This run uses the IHP SG13G2 PDK with a modified .lib file. The gates' delay, capacitance and power values were changed, so the results differ from those of the original IHP SG13G2. The other PDK files (.lef, .gds, wire RC) are unchanged.

### config.mk
export PLATFORM = ihp-sg13g2
export DESIGN_NAME = instruction_fetch
export DESIGN_NICKNAME = d
export VERILOG_FILES = /design/src/rtl/instruction_fetch.sv
export SDC_FILE = /design/constraint.sdc
export NUM_CORES = 1
export LEC_CHECK = 0
export BUFFER_PORTS_ARGS = -buffer_cell sg13g2_buf_2
export CORE_ASPECT_RATIO = 0.75
export CORE_MARGIN = 17
export CORE_UTILIZATION = 45
export DETAILED_ROUTE_END_ITERATION = 8
export LIB_FILES = /design/modified/sg13g2_stdcell_typ_1p20V_25C.lib
export PLACE_DENSITY_LB_ADDON = 0.08
export SLEW_MARGIN = 20
export SYNTH_ARGS = -nofsm -noshare
export SYNTH_HDL_FRONTEND = slang
export SYNTH_SLANG_ARGS = --single-unit
### constraint.sdc
create_clock -name clk -period 17.84 [get_ports clk]
set_clock_uncertainty 0.15 [all_clocks]
set_input_delay 3.568 -clock clk [delete_from_list [all_inputs] [get_ports clk]]
set_output_delay 3.568 -clock clk [all_outputs]
set_load 0.01 [all_outputs]
### src/rtl/instruction_fetch.sv
// rtl/instruction_fetch.sv - PC and fetch stage feeding decode through a one-entry skid buffer
// A redirect that lands on an outstanding fetch parks in DRAIN until the memory acks.
module instruction_fetch #(
    parameter logic [31:0] RESET_PC = 32'h0000_0000,
    parameter logic [31:0] NOP_IR   = 32'h0000_0000
) (
    input  logic        clk,
    input  logic        reset,
    output logic        imem_req,
    output logic [31:0] imem_addr,
    input  logic [31:0] imem_rdata,
    input  logic        imem_ack,
    input  logic        stall,
    input  logic        branch_taken,
    input  logic [31:0] branch_target,
    output logic [31:0] IR,
    output logic [31:0] pc_plus4,
    output logic        ir_valid
);
    typedef enum logic [1:0] {IDLE, FETCH, DRAIN} stateType;

    stateType    state, nextState;
    logic [31:0] pc, pcNext;
    logic [31:0] irNext, pcPlus4Next;
    logic        irValidNext;
    logic        skidValid, skidValidNext;
    logic [31:0] skidIr, skidIrNext;
    logic [31:0] skidPcPlus4, skidPcPlus4Next;
    logic [31:0] redirectPc, redirectPcNext;
    logic [31:0] target, pcInc;
    logic        consume;

    assign imem_req  = (state != IDLE);
    assign imem_addr = pc;
    assign target    = branch_target & ~32'h3;
    assign pcInc     = pc + 32'd4;
    assign consume   = ir_valid & ~stall;

    always_ff @(posedge clk or posedge reset) begin
        if (reset) begin
            state       <= IDLE;
            pc          <= RESET_PC;
            IR          <= NOP_IR;
            pc_plus4    <= 32'h0;
            ir_valid    <= 1'b0;
            skidValid   <= 1'b0;
            skidIr      <= 32'h0;
            skidPcPlus4 <= 32'h0;
            redirectPc  <= 32'h0;
        end else begin
            state       <= nextState;
            pc          <= pcNext;
            IR          <= irNext;
            pc_plus4    <= pcPlus4Next;
            ir_valid    <= irValidNext;
            skidValid   <= skidValidNext;
            skidIr      <= skidIrNext;
            skidPcPlus4 <= skidPcPlus4Next;
            redirectPc  <= redirectPcNext;
        end
    end

    always_comb begin
        nextState       = state;
        pcNext          = pc;
        irNext          = IR;
        pcPlus4Next     = pc_plus4;
        irValidNext     = ir_valid;
        skidValidNext   = skidValid;
        skidIrNext      = skidIr;
        skidPcPlus4Next = skidPcPlus4;
        redirectPcNext  = redirectPc;

        // Decode taking IR either refills it from the skid or leaves a bubble.
        if (consume) begin
            if (skidValid) begin
                irNext        = skidIr;
                pcPlus4Next   = skidPcPlus4;
                skidValidNext = 1'b0;
            end else begin
                irValidNext = 1'b0;
            end
        end

        case (state)
            IDLE: begin
                if (branch_taken) begin
                    pcNext = target;
                end
                if (!skidValid || branch_taken) begin
                    nextState = FETCH;
                end
            end
            FETCH: begin
                if (imem_ack && !branch_taken) begin
                    pcNext = pcInc;
                    if (!ir_valid || consume) begin
                        irNext      = imem_rdata;
                        pcPlus4Next = pcInc;
                        irValidNext = 1'b1;
                    end else begin
                        skidValidNext   = 1'b1;
                        skidIrNext      = imem_rdata;
                        skidPcPlus4Next = pcInc;
                        nextState       = IDLE;
                    end
                end else if (imem_ack && branch_taken) begin
                    pcNext = target;
                end else if (branch_taken) begin
                    redirectPcNext = target;
                    nextState      = DRAIN;
                end
            end
            DRAIN: begin
                if (branch_taken) begin
                    redirectPcNext = target;
                end
                if (imem_ack) begin
                    pcNext    = branch_taken ? target : redirectPc;
                    nextState = FETCH;
                end
            end
            default: nextState = IDLE;
        endcase

        // A redirect overrides every other update to the decode-side registers.
        if (branch_taken) begin
            irValidNext   = 1'b0;
            irNext        = NOP_IR;
            skidValidNext = 1'b0;
        end
    end
endmodule

### ihp-sg13g2_excerpts/config.mk
# From ihp-sg13g2/config.mk (excerpt)
# The design's config.mk overrides what is set with ?=.
export DONT_USE_CELLS += \
sg13g2_lgcp_1 \
sg13g2_sighold \
sg13g2_slgcp_1 \
sg13g2_dfrbp_2
export IO_PLACER_V ?= Metal2
export IO_PLACER_H ?= Metal3
export CORE_MARGIN ?= 17.5
export PLACE_DENSITY ?= 0.65
export MIN_ROUTING_LAYER    ?= Metal2
export MAX_ROUTING_LAYER    ?= Metal5
### ihp-sg13g2_excerpts/tech.lef
# From ihp-sg13g2/lef/sg13g2_tech.lef (excerpt)
LAYER Metal2
  TYPE ROUTING ;
  DIRECTION VERTICAL ;
  PITCH 0.48 ;
  WIDTH 0.20 ;
END Metal2
LAYER Metal3
  TYPE ROUTING ;
  DIRECTION HORIZONTAL ;
  PITCH 0.42 ;
  WIDTH 0.20 ;
END Metal3
LAYER Metal4
  TYPE ROUTING ;
  DIRECTION VERTICAL ;
  PITCH 0.48 ;
  WIDTH 0.20 ;
END Metal4
LAYER Metal5
  TYPE ROUTING ;
  DIRECTION HORIZONTAL ;
  PITCH 0.42 ;
  WIDTH 0.20 ;
END Metal5
# From ihp-sg13g2/lef/sg13g2_stdcell.lef (excerpt)
SITE CoreSite
  CLASS CORE ;
  SIZE 0.48 BY 3.78 ;
END CoreSite
### ihp-sg13g2_excerpts/setRC.tcl
# From ihp-sg13g2/setRC.tcl (excerpt)
# Resistance in kohm and capacitance in pF, per um of wire. Final timing uses extracted values instead.
set_layer_rc -layer Metal2 -resistance 2.53519E-03 -capacitance 1.69121E-04
set_layer_rc -layer Metal3 -resistance 1.54329E-03 -capacitance 1.82832E-04
set_layer_rc -layer Metal4 -resistance 6.31424E-04 -capacitance 1.66454E-04
set_layer_rc -layer Metal5 -resistance 6.84051E-04 -capacitance 8.57431E-05
set_wire_rc -signal -resistance 2.07259E-03 -capacitance 1.73072E-04
set_wire_rc -clock -resistance 2.48603E-03 -capacitance 1.44812E-04
### ihp-sg13g2_excerpts/modified/cells.lib
/* modified .lib: these are not the original PDK's values */
/* An excerpt, not the whole library; the values are the modified ones that the flow read. It holds,
   for a selection of cell families, the type with the most instances after synthesis (run 1). It
   also covers part of the worst setup path after layout (run 1). Some of that path's arcs have
   their delay table, with only the index points near the path's slews and loads. Of an arc's
   conditions, only those that set its delay on the path are kept. The other tables are samples, cut
   to their first index points. Everything else is left out. */
/* /design/modified/sg13g2_stdcell_typ_1p20V_25C.lib (modified) */
library (sg13g2_stdcell_typ_1p20V_25C) {
  delay_model : table_lookup;
  capacitive_load_unit (1,pf);
  leakage_power_unit : "1pW";
  time_unit : "1ns";
  voltage_unit : "1V";
  nom_voltage : 1.2;
  power_lut_template (POWER_7x7ds1) {
    variable_1 : input_transition_time;
    variable_2 : total_output_net_capacitance;
  }
  lu_table_template (TIMING_DELAY_7x7ds1) {
    variable_1 : input_net_transition;
    variable_2 : total_output_net_capacitance;
  }
  power_lut_template (passive_POWER_7x1ds1) {
    variable_1 : input_transition_time;
  }
  cell (sg13g2_a21oi_1) {
    area : 9.072;
    cell_leakage_power : 141.951;
    pin (Y) {
      direction : "output";
      function : "!((A1*A2)+B1)";
      max_capacitance : 0.3;
      timing () {
        related_pin : "A1";
        timing_sense : negative_unate;
        timing_type : combinational;
        cell_rise (TIMING_DELAY_7x7ds1) {
          index_1 ("0.0186, 0.0966, 0.174");
          index_2 ("0.001, 0.0234");
          values ( \
            "0.068958, 0.262693", \
            "0.106792, 0.310408", \
            "0.127503, 0.350524" \
          );
        }
      }
      internal_power () {
        related_pin : "B1";
        rise_power (POWER_7x7ds1) {
          index_1 ("0.0186, 0.0966, 0.174");
          index_2 ("0.001, 0.0234, 0.039");
          values ( \
            "0.00158744, 0.00190417, 0.00187495", \
            "0.00154536, 0.00172801, 0.00176201", \
            "0.00165437, 0.00167382, 0.00171594" \
          );
        }
      }
    }
    pin (A1) {
      direction : "input";
      capacitance : 0.00241114;
      rise_capacitance : 0.00238874;
      fall_capacitance : 0.00243354;
    }
    pin (A2) {
      direction : "input";
      capacitance : 0.00243959;
      rise_capacitance : 0.00247666;
      fall_capacitance : 0.00240253;
    }
    pin (B1) {
      direction : "input";
      capacitance : 0.00230263;
      rise_capacitance : 0.00235904;
      fall_capacitance : 0.00224623;
    }
  }
  cell (sg13g2_and3_1) {
    area : 12.7008;
    cell_leakage_power : 312.39;
    pin (X) {
      direction : "output";
      function : "(A*B*C)";
      max_capacitance : 0.3;
      timing () {
        related_pin : "A";
        timing_sense : positive_unate;
        timing_type : combinational;
        cell_rise (TIMING_DELAY_7x7ds1) {
          index_1 ("0.0186, 0.0966");
          index_2 ("0.001, 0.0234, 0.039");
          values ( \
            "0.16272, 0.299569, 0.379143", \
            "0.220277, 0.358051, 0.438145" \
          );
        }
      }
    }
    pin (A) {
      direction : "input";
      capacitance : 0.00245965;
      rise_capacitance : 0.00245274;
      fall_capacitance : 0.00246655;
    }
    pin (B) {
      direction : "input";
      capacitance : 0.00243898;
      rise_capacitance : 0.00247983;
      fall_capacitance : 0.00239812;
    }
    pin (C) {
      direction : "input";
      capacitance : 0.00244681;
      rise_capacitance : 0.00249931;
      fall_capacitance : 0.0023943;
    }
  }
  cell (sg13g2_buf_1) {
    area : 7.2576;
    cell_leakage_power : 195.261;
    pin (X) {
      direction : "output";
      function : "A";
      max_capacitance : 0.3;
      timing () {
        related_pin : "A";
        timing_sense : positive_unate;
        timing_type : combinational;
        cell_rise (TIMING_DELAY_7x7ds1) {
          index_1 ("0.174, 0.3294, 0.6408");
          index_2 ("0.039, 0.0648, 0.108");
          values ( \
            "0.229347, 0.306319, 0.434904", \
            "0.263419, 0.340043, 0.468477", \
            "0.312565, 0.389092, 0.517049" \
          );
        }
      }
    }
    pin (A) {
      direction : "input";
      capacitance : 0.00251236;
      rise_capacitance : 0.00254493;
      fall_capacitance : 0.0024798;
    }
  }
  cell (sg13g2_buf_2) {
    area : 9.072;
    pin (X) {
      direction : "output";
      function : "A";
      max_capacitance : 0.6;
      timing () {
        related_pin : "A";
        timing_sense : positive_unate;
        timing_type : combinational;
        cell_fall (TIMING_DELAY_7x7ds1) {
          index_1 ("0.0186, 0.0966");
          index_2 ("0.001, 0.0468");
          values ( \
            "0.065321, 0.131148", \
            "0.104142, 0.171359" \
          );
        }
      }
    }
    pin (A) {
      direction : "input";
      capacitance : 0.00290738;
      rise_capacitance : 0.00295593;
      fall_capacitance : 0.00285883;
    }
  }
  cell (sg13g2_dfrbpq_1) {
    area : 48.9888;
    cell_leakage_power : 1133.35;
    pin (Q) {
      direction : "output";
      function : "IQ";
      max_capacitance : 0.3;
      timing () {
        related_pin : "CLK";
        timing_sense : non_unate;
        timing_type : rising_edge;
        cell_rise (TIMING_DELAY_7x7ds1) {
          index_1 ("0.0186, 0.0966, 0.174");
          index_2 ("0.001, 0.0234, 0.039");
          values ( \
            "0.231342, 0.327903, 0.392011", \
            "0.286947, 0.384359, 0.448638", \
            "0.324937, 0.42217, 0.486433" \
          );
        }
      }
    }
    pin (CLK) {
      direction : "input";
      capacitance : 0.00301895;
      rise_capacitance : 0.00323659;
      fall_capacitance : 0.00276504;
      internal_power () {
        rise_power (passive_POWER_7x1ds1) {
          index_1 ("0.0186, 0.0966");
          values ( \
            "0.00596527, 0.00575667" \
          );
        }
      }
    }
    pin (D) {
      direction : "input";
      capacitance : 0.00154739;
      rise_capacitance : 0.00153639;
      fall_capacitance : 0.00155839;
    }
    pin (RESET_B) {
      direction : "input";
      capacitance : 0.00554446;
      rise_capacitance : 0.00555528;
      fall_capacitance : 0.00553543;
    }
    ff (IQ,IQN) {
      clear : "RESET_B'";
      clocked_on : "CLK";
      next_state : "D";
    }
  }
  cell (sg13g2_inv_1) {
    area : 5.4432;
    cell_leakage_power : 93.8748;
    pin (Y) {
      direction : "output";
      function : "!(A)";
      max_capacitance : 0.3;
      timing () {
        related_pin : "A";
        timing_sense : negative_unate;
        timing_type : combinational;
        cell_rise (TIMING_DELAY_7x7ds1) {
          index_1 ("0.0186, 0.0966");
          index_2 ("0.001, 0.0234, 0.039");
          values ( \
            "0.0304358, 0.125647, 0.189643", \
            "0.0589534, 0.188521, 0.255066" \
          );
        }
      }
    }
    pin (A) {
      direction : "input";
      capacitance : 0.00237998;
      rise_capacitance : 0.00242294;
      fall_capacitance : 0.00233704;
    }
  }
  cell (sg13g2_mux2_1) {
    area : 18.144;
    cell_leakage_power : 440.947;
    pin (X) {
      direction : "output";
      function : "(!S*A0)+(S*A1)";
      max_capacitance : 0.3;
      timing () {
        related_pin : "S";
        timing_sense : negative_unate;
        timing_type : combinational;
        when : "(A0 * !A1)";
        cell_fall (TIMING_DELAY_7x7ds1) {
          index_1 ("0.174, 0.3294, 0.6408");
          index_2 ("0.001, 0.0234");
          values ( \
            "0.243515, 0.326533", \
            "0.281965, 0.365101", \
            "0.338205, 0.421372" \
          );
        }
      }
      internal_power () {
        related_pin : "S";
        rise_power (POWER_7x7ds1) {
          index_1 ("0.0186, 0.0966, 0.174");
          index_2 ("0.001, 0.0234");
          values ( \
            "0.00490146, 0.00510698", \
            "0.00485213, 0.00504723", \
            "0.00483528, 0.00499215" \
          );
        }
      }
    }
    pin (A0) {
      direction : "input";
      capacitance : 0.00291958;
      rise_capacitance : 0.00296416;
      fall_capacitance : 0.00287498;
    }
    pin (A1) {
      direction : "input";
      capacitance : 0.00302884;
      rise_capacitance : 0.00307325;
      fall_capacitance : 0.00298444;
    }
    pin (S) {
      direction : "input";
      capacitance : 0.00530283;
      rise_capacitance : 0.00535142;
      fall_capacitance : 0.00525423;
    }
  }
  cell (sg13g2_nand2_1) {
    area : 7.2576;
    cell_leakage_power : 144.617;
    pin (Y) {
      direction : "output";
      function : "!(A*B)";
      max_capacitance : 0.3;
    }
    pin (A) {
      direction : "input";
      capacitance : 0.0023376;
      rise_capacitance : 0.00237139;
      fall_capacitance : 0.00230382;
    }
    pin (B) {
      direction : "input";
      capacitance : 0.00241228;
      rise_capacitance : 0.00250778;
      fall_capacitance : 0.00231676;
    }
  }
  cell (sg13g2_nand2b_1) {
    area : 9.072;
    pin (Y) {
      direction : "output";
      function : "!(!A_N*B)";
      max_capacitance : 0.3;
      timing () {
        related_pin : "A_N";
        timing_sense : positive_unate;
        timing_type : combinational;
        cell_fall (TIMING_DELAY_7x7ds1) {
          index_1 ("0.0186, 0.0966, 0.174");
          index_2 ("0.001, 0.0234");
          values ( \
            "0.0814454, 0.206292", \
            "0.123316, 0.248933", \
            "0.149292, 0.275296" \
          );
        }
      }
    }
    pin (A_N) {
      direction : "input";
      capacitance : 0.00181617;
      rise_capacitance : 0.0018404;
      fall_capacitance : 0.00179193;
    }
    pin (B) {
      direction : "input";
      capacitance : 0.00245055;
      rise_capacitance : 0.00254641;
      fall_capacitance : 0.0023547;
    }
  }
  cell (sg13g2_nor2_1) {
    area : 7.2576;
    cell_leakage_power : 94.5328;
    pin (Y) {
      direction : "output";
      function : "!(A+B)";
      max_capacitance : 0.3;
      timing () {
        related_pin : "A";
        timing_sense : negative_unate;
        timing_type : combinational;
        cell_rise (TIMING_DELAY_7x7ds1) {
          index_1 ("0.0966, 0.174, 0.3294");
          index_2 ("0.001, 0.0234, 0.039");
          values ( \
            "0.0846377, 0.263212, 0.379416", \
            "0.101224, 0.298243, 0.41593", \
            "0.121524, 0.359864, 0.485828" \
          );
        }
      }
    }
    pin (A) {
      direction : "input";
      capacitance : 0.00325353;
      rise_capacitance : 0.00322303;
      fall_capacitance : 0.00328402;
    }
    pin (B) {
      direction : "input";
      capacitance : 0.00312339;
      rise_capacitance : 0.00320226;
      fall_capacitance : 0.00304451;
    }
  }
  cell (sg13g2_o21ai_1) {
    area : 9.072;
    cell_leakage_power : 243.149;
    pin (Y) {
      direction : "output";
      function : "!((A1+A2)*B1)";
      max_capacitance : 0.3;
      timing () {
        related_pin : "A1";
        timing_sense : negative_unate;
        timing_type : combinational;
        cell_rise (TIMING_DELAY_7x7ds1) {
          index_1 ("0.0186, 0.0966");
          index_2 ("0.001, 0.0234, 0.039");
          values ( \
            "0.0975886, 0.326495, 0.483237", \
            "0.139209, 0.373807, 0.530961" \
          );
        }
      }
    }
    pin (A1) {
      direction : "input";
      capacitance : 0.00343898;
      rise_capacitance : 0.00353346;
      fall_capacitance : 0.0033445;
    }
    pin (A2) {
      direction : "input";
      capacitance : 0.00340741;
      rise_capacitance : 0.00359809;
      fall_capacitance : 0.00321673;
    }
    pin (B1) {
      direction : "input";
      capacitance : 0.00327382;
      rise_capacitance : 0.00336561;
      fall_capacitance : 0.00318203;
    }
  }
  cell (sg13g2_or2_1) {
    area : 9.072;
    pin (X) {
      direction : "output";
      function : "(A+B)";
      max_capacitance : 0.3;
      timing () {
        related_pin : "B";
        timing_sense : positive_unate;
        timing_type : combinational;
        cell_fall (TIMING_DELAY_7x7ds1) {
          index_1 ("0.174, 0.3294, 0.6408");
          index_2 ("0.001, 0.0234, 0.039");
          values ( \
            "0.195497, 0.288848, 0.339463", \
            "0.24146, 0.339007, 0.38993", \
            "0.304745, 0.411664, 0.464138" \
          );
        }
      }
    }
    pin (A) {
      direction : "input";
      capacitance : 0.00212313;
      rise_capacitance : 0.002115;
      fall_capacitance : 0.00213124;
    }
    pin (B) {
      direction : "input";
      capacitance : 0.00197552;
      rise_capacitance : 0.00202011;
      fall_capacitance : 0.00193093;
    }
  }
  cell (sg13g2_or3_1) {
    area : 12.7008;
    cell_leakage_power : 212.146;
    pin (X) {
      direction : "output";
      function : "(A+B+C)";
      max_capacitance : 0.3;
    }
    pin (A) {
      direction : "input";
      capacitance : 0.00223104;
      rise_capacitance : 0.00224014;
      fall_capacitance : 0.00222195;
    }
    pin (B) {
      direction : "input";
      capacitance : 0.00217376;
      rise_capacitance : 0.00220537;
      fall_capacitance : 0.00214216;
    }
    pin (C) {
      direction : "input";
      capacitance : 0.00206665;
      rise_capacitance : 0.00214948;
      fall_capacitance : 0.00198383;
    }
  }
  cell (sg13g2_xnor2_1) {
    area : 14.5152;
    cell_leakage_power : 393.429;
    pin (Y) {
      direction : "output";
      function : "!(A^B)";
      max_capacitance : 0.3;
      timing () {
        related_pin : "A";
        timing_sense : non_unate;
        timing_type : combinational;
        cell_rise (TIMING_DELAY_7x7ds1) {
          index_1 ("0.0186, 0.0966, 0.174");
          index_2 ("0.001, 0.0234");
          values ( \
            "0.0620116, 0.212513", \
            "0.0934091, 0.249185", \
            "0.112914, 0.280858" \
          );
        }
      }
    }
    pin (A) {
      direction : "input";
      capacitance : 0.00652128;
      rise_capacitance : 0.00655978;
      fall_capacitance : 0.00648278;
    }
    pin (B) {
      direction : "input";
      capacitance : 0.00590244;
      rise_capacitance : 0.00592715;
      fall_capacitance : 0.00587773;
    }
  }
}
Results with the modified .lib:
Yosys cells after proc, flatten, opt, wreduce, memory -nomap -nowiden
Cells that the tools add are included.

Mux-type cells: 38. Bitwise logic cells: 3. Eq/ne operators: 11. $add $sub $neg: 1. Reductions and logical operators: 15.

Operators by type and width (number): 32-bit 2-to-1 mux (18); 32-bit one-hot mux with 3 select lines (1); 32-bit one-hot mux with 2 select lines (1); 32-bit by 3-bit adder with 32-bit output (second input constant) (1); 2-bit 2-to-1 mux (6); 3-bit inequality test (second input constant) (4); 1-bit 2-to-1 mux (11); 2-bit inequality test (second input constant) (5); 2-bit one-hot mux with 3 select lines (1); 3-bit AND reduction (2); 5-bit AND reduction (1); 4-bit AND reduction (1); 2-bit nonzero test (2); 1-bit logical NOT (3); 3-bit nonzero test (1); 2-bit by 1-bit == test with 1-bit output (second input constant) (1); 2-bit == test (second input constant) (1); 1-bit logical AND (2); 2-bit logical NOT (1); 1-bit logical OR (2); 1-bit inverter (2); 1-bit bitwise AND (1).

Flip-flop bits (word level): 196. Input bits: 69. Logic and storage cells: 77.

Depth between registers and ports, before layout
Gate-level depths: netlist (run 1).

Depth after elaboration: 7. Depth in mapped cells: 9. Gate-level depth less buffers: 6.

Worst setup path after synthesis (run 1)
OpenSTA, ideal clock, no wires.

Path type: input to register. From: input branch_taken. To: register skidPcPlus4[0]. Slack: 12.714 ns. Library setup time: 0.185 ns. Cell stages on the path: 9. Arrival time: 4.790 ns. Cells stage by stage: buf_2 > nand2b_1 > or2_1 > buf_1 > nor2_1 > buf_1 > buf_2 > buf_2 > mux2_1.

Cells in the longest elaborated chain, start to end: 3.

RTL lines: start, declared (RTL line 14) `input logic branch_taken,`; 1-bit logical NOT (RTL line 95) `if (imem_ack && !branch_taken) begin`; 1-bit logical AND (RTL line 95); 3-bit AND reduction (no line); end signal, assigned (RTL line 58) `skidPcPlus4 <= skidPcPlus4Next;`; end, declared (RTL line 28) `logic [31:0] skidPcPlus4, skidPcPlus4Next;`.

No other way between the ends. A chain may end at the register's enable or synchronous reset.

Final worst setup path (run 1)
From: input branch_taken. To: register skidIr[0].

Cells in the longest elaborated chain, start to end: 3.

RTL lines: 1-bit logical NOT (RTL line 95); 1-bit logical AND (RTL line 95); 3-bit AND reduction (no line); end signal, assigned (RTL line 57) `skidIr <= skidIrNext;`; end, declared (RTL line 27) `logic [31:0] skidIr, skidIrNext;`.

No other way between the ends.

Use of the excerpt's cells after synthesis (run 1)
Cells by type: dfrbpq_1 (number 196, total area 9601.8 µm²); mux2_1 (number 121, total area 2195.4 µm²); a21oi_1 (number 95, total area 861.8 µm²); o21ai_1 (number 94, total area 852.8 µm²); inv_1 (number 82, total area 446.3 µm²); buf_1 (number 73, total area 529.8 µm²); nand2_1 (number 67, total area 486.3 µm²); nor2_1 (number 67, total area 486.3 µm²); nand2b_1 (number 35, total area 317.5 µm²); xnor2_1 (number 24, total area 348.4 µm²); buf_2 (number 12, total area 108.9 µm²); and3_1 (number 9, total area 114.3 µm²); or3_1 (number 3, total area 38.1 µm²); or2_1 (number 1, total area 9.1 µm²); other types (20) (number 175, total area 2124.9 µm²); total (number 1054, total area 18521.6 µm²).

Slew, load and delay along the final worst setup path (run 1)
Extracted parasitics: loads include the wires, and delays are computed at the effective capacitance, not at the whole load.

Path type: input to register. Arrival at the input port: 3.5680 ns.

Arcs: buf_2 (timing arc A to X, transitions fall to fall, wire delay to the input 0.0000 ns, input transition 0.0001 ns, fanout 8, load 0.0343 pF, cell delay 0.1032 ns, output arrival 3.6713 ns); nand2b_1 (timing arc A_N to Y, transitions fall to fall, wire delay to the input 0.0008 ns, input transition 0.0685 ns, fanout 4, load 0.0206 pF, cell delay 0.2177 ns, output arrival 3.8897 ns); or2_1 (timing arc B to X, transitions fall to fall, wire delay to the input 0.0002 ns, input transition 0.1743 ns, fanout 5, load 0.0291 pF, cell delay 0.3072 ns, output arrival 4.1971 ns); nor2_1 (timing arc A to Y, transitions fall to rise, wire delay to the input 0.0005 ns, input transition 0.1441 ns, fanout 7, load 0.0332 pF, cell delay 0.3578 ns, output arrival 4.5554 ns); buf_1 (timing arc A to X, transitions rise to rise, wire delay to the input 0.0008 ns, input transition 0.3735 ns, fanout 7, load 0.0478 pF, cell delay 0.2958 ns, output arrival 4.8520 ns); buf_1 (timing arc A to X, transitions rise to rise, wire delay to the input 0.0008 ns, input transition 0.2147 ns, fanout 8, load 0.0412 pF, cell delay 0.2443 ns, output arrival 5.0970 ns); buf_1 (timing arc A to X, transitions rise to rise, wire delay to the input 0.0010 ns, input transition 0.1857 ns, fanout 7, load 0.0521 pF, cell delay 0.2700 ns, output arrival 5.3680 ns); buf_1 (timing arc A to X, transitions rise to rise, wire delay to the input 0.0015 ns, input transition 0.2322 ns, fanout 7, load 0.0527 pF, cell delay 0.2821 ns, output arrival 5.6515 ns); mux2_1 (timing arc S to X, transitions rise to fall, wire delay to the input 0.0014 ns, input transition 0.2351 ns, fanout 1, load 0.0055 pF, cell delay 0.2753 ns, output arrival 5.9283 ns).

Arrival time: 5.9284 ns. Required time: 17.9256 ns. Slack: 11.9972 ns.

Results with the modified .lib:
==> results.toml, run 1 <==
[clocking]
clk_path_buf_depth = 3
cts_setup_buffers = 0
cts_made_buffers = 49
ctsHoldBuffers = 0
cts_resized = 0
clock-sinks = 196
cts_tree = "done"
h-tree-depth = 5
cts.reportedPaths.clkPinSlew_ns = 0.03
clk_latency_ns = 0.42
root_buffer = "buf_8"

[route]
detail-route-antenna-nets = 0
dr.pass1.iters = 4
metal2_length_microns = 19100
drc = 0
wirelength_microns = 39030
wl_metal3_microns = 19650
drt_first_iter_violations = 376
avgViaCountPerCell = 6.321
top_layer = "Metal4"
dr_wl_metal4_microns = 286
vias = 8287
wire_per_inst_microns = 29.77

[synth]
yosysTopAreaCell = "dfrbpq_1"
muxShareOfSynthArea_pct = 11.85
netlist.area_leader.share_pct = 51.84
synth_warnings = 1
synth_comb_area_leader = "compound AO/OA/AOI/OAI gates"
synth_flop_cell = "dfrbpq_1"
ys_seq_elements = 196
synth_cell_types = 34
yosys.area_share.simple_pct = 12.49
synth.most_common_cell = "dfrbpq_1"
synth_fp_nets = 1123
synth_cells = 1054
synth.top_cells.by_area = "dfrbpq_1 (52%), mux2_1 (12%), a21oi_1 (4.7%), o21ai_1 (4.6%), buf_1 (2.9%)"
synth_area_sq_um = 18520
synth_common_cells = "dfrbpq_1 (196), mux2_1 (121), a21oi_1 (95)"
synth_xor_area_share_pct = 2.273
ys_seq_area_share_pct = 51.84
syn_area_per_cell_sq_um = 17.57
synth_compound_area_share_pct = 14.71

[setup_path]
cp_slowest_stage_delay_ns = 0.36
setup.worst_path.class = "input pin to flip-flop"
arrival_ns = 5.93
cpMostUsedCell = "buf_1"
required_ns = 17.93
crit_buf_inv = 5
path_max_fanout = 8
critPathLaunchType = "input pin"
crit_slowest_cell = "nor2_1"
crit_chain = "buf_2 > nand2b_1 > or2_1 > nor2_1 > buf_1 > buf_1 > buf_1 > buf_1 > mux2_1"
setup.worst_path.end_class = "flip-flop"
cp_top_family = "buffers and inverters"

[global_routing]
antenna_found_initial = 0
grt_first_pass_wirelength_microns = 60380
grt_use_total_pct = 9.036
grt_pass1_vias = 8895
grt-ovfl-total = 0
grt_max_degree = 17

[placement]
place_hpwl_microns = 30670
numPortBuffers = 164
gp_congestion = 0.4971
dp_cells = 1258
pre_cts_slack_ns = 11.57

[sta]
fmax_ghz = 0.1712
fanout_violations = 1
fin_ws_ns = 12.00
worstMarginPinSlew_ns = 0.7142
min_period_ns = 5.843
rsz0062_at_grt = "false"
finalSetupTns_ns = 0
relSlewSlack_pct = 71.52
finalSetupViolCount = 0
drv_slew = 0
final.period_utilization_pct = 32.75
hold_viol = 0

[job]
maxCapViolCount = 0

[floorplan]
io_pins = 167
dieHeight_microns = 209.7
core-area_sq_um = 39760
rows = 45
die_area_sq_um = 56260
fp.dieW_microns = 268.3
nWellTaps = 0
start_util_pct = 46.58

[status]
outcome = "finished with violations"
violations = "fanout limit"

[pwr]
powerDensity_nw_per_um2 = 53.76
power.total_uw = 1166
comb_power_share_pct = 23.1
intPower_uw = 782.7
p_switching_uw = 382.1
sw_frac_of_total_pct = 32.76
pwr-share-clk_pct = 33.4
ir_drop_v = 0.001542
pwr-share-seq_pct = 43.6
leakagePower_uw = 1.627

[cells_and_area]
final_cells = 1311
area_growth_syn_to_layout_pct = 17.14
drive_gt1_share_pct = 17.09
nets = 1378
fin_util_pct = 54.57
diodes = 0

[worst_hold_path]
hp-class = "flip-flop to flip-flop"
## flip-flops by register name, indices dropped and copies added (netlist names)
signal	flops
skidPcPlus4	32
IR	32
ir_valid	1
pc_plus4	32
state	2
skidValid	1
redirectPc	32
imem_addr	32
skidIr	32
## layout by cell type, fill, tap and decap left out
cell type	synthesis	final
dfrbpq_1	196	196
buf_2	12	168
buf_1	73	132
mux2_1	121	121
a21oi_1	95	95
o21ai_1	94	94
inv_1	82	82
nand2_1	67	67
nor2_1	67	67
a22oi_1	43	43
nand2b_1	35	35
a221oi_1	34	34
buf_8	1	33
nor3_1	26	26
xnor2_1	24	24
buf_16	2	16
nand3_1	15	15
and3_1	9	9
nand4_1	9	9
and4_1	8	8
xor2_1	5	5
nand3b_1	5	5
and2_1	4	4
nor2b_1	4	4
a21o_1	4	4
or3_1	3	3
nor4_1	3	3
and3_2	3	3
nor4_2	2	2
or2_1	1	1
nor2_2	1	1
inv_2	1	1
or4_1	1	1
## through the flow
stage | hold slack, ns | area [sq um]
finish | 0.2780 | 21700
global placement | 0.2596 | 20160
global route | 0.3059 | 21700
floorplan | 0.2407 | 18520
CTS | 0.2816 | 21700
detailed placement | 0.2671 | 20160
## per-layer routing
layer	track usage, %	up-vias
Metal2	19.97	3858
Metal5	0	-
Metal3	16.47	67
Metal4	0	0
Metal1	-	4362
## path summary, 6_finish.rpt
kind	endpoint	slack, ns	cells past startpoint	start
worst max-delay path	skidIr[0]$_DFFE_PP0P_	12.00	9	branch_taken
worst min-delay path	redirectPc[17]$_DFFE_PP0P_	0.28	2	redirectPc[17]$_DFFE_PP0P_
worst max register to register	pc_plus4[29]$_DFF_PP0_	14.66	7	imem_addr[4]$_DFFE_PP0P_
worst min register to register	redirectPc[17]$_DFFE_PP0P_	0.28	2	redirectPc[17]$_DFFE_PP0P_
max in group asynchronous	skidPcPlus4[8]$_DFFE_PP0P_	12.50	8	reset
min in group asynchronous	IR[29]$_DFF_PP0_	3.45	2	reset
## kinds of logic (layout without fill, tap and decap cells)
kind of cell / after synthesis / count (layout)
AOI/OAI and AO/OA: 270 / 270
DFF: 196 / 196
xor gates and xnor gates: 29 / 29
buffers and inverters: 175 / 432
muxes: 121 / 121
and+or+nand+nor: 263 / 263
## worst register-to-register path: stages, from the launching register on
cell and delay [ns]:
dfrbpq_1 0.36, nand4_1 0.44, nor3_1 0.71, buf_1 0.28, buf_1 0.18, and4_1 0.38
xnor2_1 0.28, o21ai_1 0.19
## cell type report
class	instances	area, sq um
fill	2157	18060
sequential	196	9602
multi-input combinational	683	7657
timing repair buffer	296	2446
clock buffer	53	1540
inverter	83	453.6
## power by group through the flow
stage / clock network, uW / registers, uW / logic, uW
floorplan: 0 / 510 / 154
global placement: 0 / 510 / 268
detailed placement: 0 / 513 / 271
CTS: 393 / 510 / 274
global route: 413 / 522 / 307
finish: 389 / 508 / 269
No activity file was read; power rests on OpenSTA's default activity.
==> run 2: changes to the inputs <==
==> constraint.sdc (replaced) <==
create_clock -name clk -period 5.35 [get_ports clk]
set_clock_uncertainty 0.15 [all_clocks]
set_input_delay 1.07 -clock clk [delete_from_list [all_inputs] [get_ports clk]]
set_output_delay 1.07 -clock clk [all_outputs]
set_load 0.01 [all_outputs]
Results with the modified .lib:
==> run 2 against run 1 <==
Net effect:
- the flow still finishes with violations (fanout limit)
- flip-flop and latch count did not move
- wire length barely moved
- sequential power rose to 3.3 times the previous value
- worst hold slack improved by 0.0042 ns
- largest power group unchanged
==> results.toml, run 2 (synthesis results as in run 1) <==
[status]
outcome = "finished with violations"
violations = "fanout limit"

[worst_hold_path]
hold_path_end = "redirectPc[7]$_DFFE_PP0P_"
hp-class = "flip-flop to flip-flop"
min_path_cells = 2
min_from = "redirectPc[7]$_DFFE_PP0P_"

[pwr]
leakagePower_uw = 1.631
ir_drop_v = 0.002115
powerDensity_nw_per_um2 = 179.2

[route]
detail-route-antenna-nets = 0
vias = 8280
dr.pass1.iters = 4
wire_per_inst_microns = 30.02
drc = 0
wirelength_microns = 39060
avgViaCountPerCell = 6.364
drt_first_iter_violations = 381

[setup_path]
setup.worst_path.class = "input pin to flip-flop"
ff2ff_path_depth = 6
rrSetupSlack_ns = 2.56
cp_top_family = "simple AND/OR/NAND/NOR gates"
crit_buf_inv = 4
critPathLaunchType = "input pin"
reg2reg_to = "imem_addr[27]$_DFFE_PP0P_"
crit_slowest_cell = "nand2_1"
cpMostUsedCell = "buf_1"
crit_chain = "buf_2 > nand2b_1 > nor2_1 > nand2_1 > buf_1 > buf_1 > buf_1 > o21ai_1"
arrival_ns = 3.00
required_ns = 5.40
timing.rr.start = "imem_addr[8]$_DFFE_PP0P_"
cp_slowest_stage_delay_ns = 0.48
path_max_fanout = 8
setup.worst_path.end_class = "flip-flop"

[global_routing]
grt_max_degree = 17
grt_use_total_pct = 8.967
grt_first_pass_wirelength_microns = 59900
grt_pass1_vias = 8804
grt-ovfl-total = 0
antenna_found_initial = 0

[floorplan]
io_pins = 167
nWellTaps = 0
fp.dieW_microns = 268.3
die_area_sq_um = 56260
start_util_pct = 46.58
core-area_sq_um = 39760
rows = 45
dieHeight_microns = 209.7

[clocking]
root_buffer = "buf_8"
cts_resized = 0
cts_made_buffers = 49
clk_path_buf_depth = 3
ctsHoldBuffers = 0
clock-sinks = 196
cts_setup_buffers = 0
clk_latency_ns = 0.42
cts_tree = "done"
cts.reportedPaths.clkPinSlew_ns = 0.03
h-tree-depth = 5

[sta]
finalSetupTns_ns = 0
final.period_utilization_pct = 55.14
fanout_violations = 1
relSlewSlack_pct = 76.47
fin_ws_ns = 2.400
worstMarginPinSlew_ns = 0.5901
rsz0062_at_grt = "false"
fmax_ghz = 0.3390
min_period_ns = 2.950
hold_viol = 0
drv_slew = 0
finalSetupViolCount = 0

[placement]
numPortBuffers = 164
gp_congestion = 0.5034
place_hpwl_microns = 30490
pre_cts_slack_ns = 1.946

[cells_and_area]
diodes = 0
seq_area_sq_um = 9602
mostFrequentLayoutCell = "dfrbpq_1"
nets = 1368
n_fill_cell = 2174
area_growth_syn_to_layout_pct = 16.78
multi_input_area_sq_um = 7657
mostFrequentLayoutCells = "dfrbpq_1 (196), buf_2 (170), mux2_1 (121)"
drive_gt1_share_pct = 17.45

[job]
maxCapViolCount = 0
## run 2: cell type report
class,instances,area share (%)
clock buffers,53,7.121
inverters,83,2.105
multi-input cells,683,35.40
flip-flops and latches,196,44.39
repair buffers,286,10.99
## run 2: metal layers
metal | global-route usage (%) | vias to the layer above | wire [microns]
Metal5 | 0 | - | 0
Metal2 | 19.56 | 3836 | 18880
Metal3 | 16.53 | 121 | 19590
Metal1 | - | 4323 | -
Metal4 | 0.01525 | 0 | 586
## run 2: stage by stage
| stage | total power, uW | hold WS, ns | cell area [sq um] | utilization, % | cells |
|---|---|---|---|---|---|
| global route | 4123 | 0.3039 | 21630 | 54.40 | 1301 |
| global placement | 2589 | 0.2645 | 20090 | 50.53 | 1248 |
| floorplan | 2200 | 0.2407 | 18530 | - | 1054 |
| detailed placement | 2609 | 0.2695 | 20090 | 50.53 | 1248 |
| CTS | 3911 | 0.2834 | 21630 | 54.40 | 1301 |
| finish | 3875 | 0.2822 | 21630 | 54.40 | 1301 |
## run 2: how the worst max path moves through the flow
| stage | startpoint | to | slack, ns | cells past startpoint |
|---|---|---|---|---|
| 6_report | branch_taken | pc_plus4[23]$_DFF_PP0_ | 2.40 | 8 |
| 2_1_floorplan | reset | IR[0]$_DFF_PP0_ | 0.91 | 1 |
| 3_5_place_dp | branch_taken | skidPcPlus4[22]$_DFFE_PP0P_ | 1.95 | 10 |
| 5_1_grt | branch_taken | pc_plus4[23]$_DFF_PP0_ | 2.19 | 8 |
| 3_3_place_gp | branch_taken | pc_plus4[23]$_DFF_PP0_ | 1.98 | 8 |
| 4_1_cts | branch_taken | skidPcPlus4[22]$_DFFE_PP0P_ | 2.40 | 10 |
## run 2: power breakdown
group	internal, uW	total [uW]	switching, uW
registers	1460	1700	241
clock network	805	1290	484
logic	347	887	540
total	2610	3880	1270
## run 2: worst min-delay path: stages (launching register included)
cell,delay (ns)
dfrbpq_1,0.26
nand2_1,0.05
o21ai_1,0.06
==> run 3: changes to the inputs <==
==> constraint.sdc (replaced) <==
create_clock -name clk -period 2.5 [get_ports clk]
set_clock_uncertainty 0.15 [all_clocks]
set_input_delay 0.5 -clock clk [delete_from_list [all_inputs] [get_ports clk]]
set_output_delay 0.5 -clock clk [all_outputs]
set_load 0.01 [all_outputs]
Results with the modified .lib:
==> run 3 against run 2 <==
Net effect:
- the run still ends with fanout limit unresolved
- first-iteration DRC count shrank 10%
- non-clock buffer count increased by 55
- die area unchanged
- total power up 120%
- worst setup slack worse by 2.3 ns
- critical path type is now flip-flop to output pin
- critical endpoint is now imem_req
==> results.toml, run 3 (synthesis results as in run 1) <==
[clocking]
clock-sinks = 196
root_buffer = "buf_8"
cts_tree = "done"
h-tree-depth = 5
clk_latency_ns = 0.42
cts_made_buffers = 49
cts.reportedPaths.clkPinSlew_ns = 0.03
clk_path_buf_depth = 3
ctsHoldBuffers = 0

[floorplan]
rows = 45
io_pins = 167
fp.dieW_microns = 268.3
dieHeight_microns = 209.7
die_area_sq_um = 56260
nWellTaps = 0
start_util_pct = 46.58
core-area_sq_um = 39760

[route]
drc = 0
metal2_length_microns = 19190
drt_first_iter_violations = 342
wirelength_microns = 39750
detail-route-antenna-nets = 0
dr_wl_metal4_microns = 580
wire_per_inst_microns = 29.32
vias = 8378
wl_metal3_microns = 19980
avgViaCountPerCell = 6.178
dr.pass1.iters = 4
top_layer = "Metal4"

[placement]
dp_cells = 1301
gp_congestion = 0.5040
numPortBuffers = 164
place_hpwl_microns = 31540

[setup_path]
path_max_fanout = 8
setup.worst_path.class = "flip-flop to output pin"
critPathLaunchType = "flip-flop"
arrival_ns = 1.71
required_ns = 1.85
setup.worst_path.end_class = "output pin"

[sta]
final.period_utilization_pct = 94.57
worstMarginPinSlew_ns = 0.4471
drv_slew = 0
fmax_ghz = 0.4230
finalSetupTns_ns = 0
fanout_violations = 1
relSlewSlack_pct = 82.17
rsz0062_at_grt = "false"
min_period_ns = 2.364
hold_viol = 0
finalSetupViolCount = 0

[cells_and_area]
final_cells = 1356
n_fill_cell = 2162
mostFrequentLayoutCells = "dfrbpq_1 (196), buf_2 (191), buf_1 (150)"
diodes = 0
nets = 1423
drive_gt1_share_pct = 18.73
mostFrequentLayoutCell = "dfrbpq_1"
area_growth_syn_to_layout_pct = 19.43

[pwr]
powerDensity_nw_per_um2 = 378.9
ir_drop_v = 0.009286
leakagePower_uw = 1.609

[global_routing]
grt_use_total_pct = 9.209
antenna_found_initial = 0
grt_first_pass_wirelength_microns = 61370
grt-ovfl-total = 0
grt_pass1_vias = 9070
grt_max_degree = 17

[status]
outcome = "finished with violations"
violations = "fanout limit"

[job]
maxCapViolCount = 0

[worst_hold_path]
hp-class = "input pin to flip-flop"
==> run 3: through the flow <==
stage | utilization (%) | instance area, sq um | hold slack (ns) | total power, uW | setup WS (ns)
after CTS | 55.57 | 22100 | 0.1369 | 8455 | 0.06597
after detailed placement | 51.70 | 20560 | 0.2684 | 5659 | 0.07951
after global placement | 51.70 | 20560 | 0.2605 | 5618 | 0.1264
after floorplan | - | 18530 | 0.2407 | 4694 | 0.04064
after global routing | 55.64 | 22120 | 0.1323 | 8934 | 0.002605
final | 55.64 | 22120 | 0.1773 | 8383 | 0.1358
==> run 3: what timing repair did <==
action / 4_1_cts / 5_1_grt
setup buffers: 0 / 2
endpoints found under the setup margin: 0 / 17
resized for setup: 0 / 2
==> run 3: report_power, final <==
part / switching (uW) / internal [uW]
clock network: 1040 / 1720
registers: 407 / 3110
logic: 1300 / 794
==> run 3: path summary, 6_finish.rpt <==
kind / cells after the start / start / endpoint / slack (ns)
max in group asynchronous: 5 / reset / IR[8]$_DFF_PP0_ / 1.20
min reg2reg: 2 / redirectPc[13]$_DFFE_PP0P_ / redirectPc[13]$_DFFE_PP0P_ / 0.28
max: 6 / state[1]$_DFFE_PP0P_ / imem_req / 0.14
max reg2reg: 7 / state[0]$_DFFE_PP0P_ / imem_addr[23]$_DFFE_PP0P_ / 0.15
min in group asynchronous: 3 / reset / pc_plus4[24]$_DFF_PP0_ / 0.49
min: 2 / imem_rdata[9] / skidIr[9]$_DFFE_PP0P_ / 0.18
==> run 3: critical path, stage by stage, from the launching register on <==
cell and delay [ns]:
dfrbpq_1 0.38, buf_1 0.22, nor2_2 0.08, inv_1 0.20, buf_2 0.20, buf_1 0.11, buf_2 0.10
==> run 3: area by class of cell <==
type                            count  area, sq um  share of cell area, %
Clock buffer                       53         1540                  6.963
Inverter                           83        459.0                  2.075
Multi-Input combinational cell    683         7669                  34.67
Timing Repair Buffer              341         2852                  12.89
Sequential cell                   196         9602                  43.40
==> run 3: metal layers <==
layer   vias to the layer above  track usage (%)
Metal1                     4432                -
Metal2                     3851            20.20
Metal3                       95            16.91
Metal4                        0                0
Metal5                        -                0
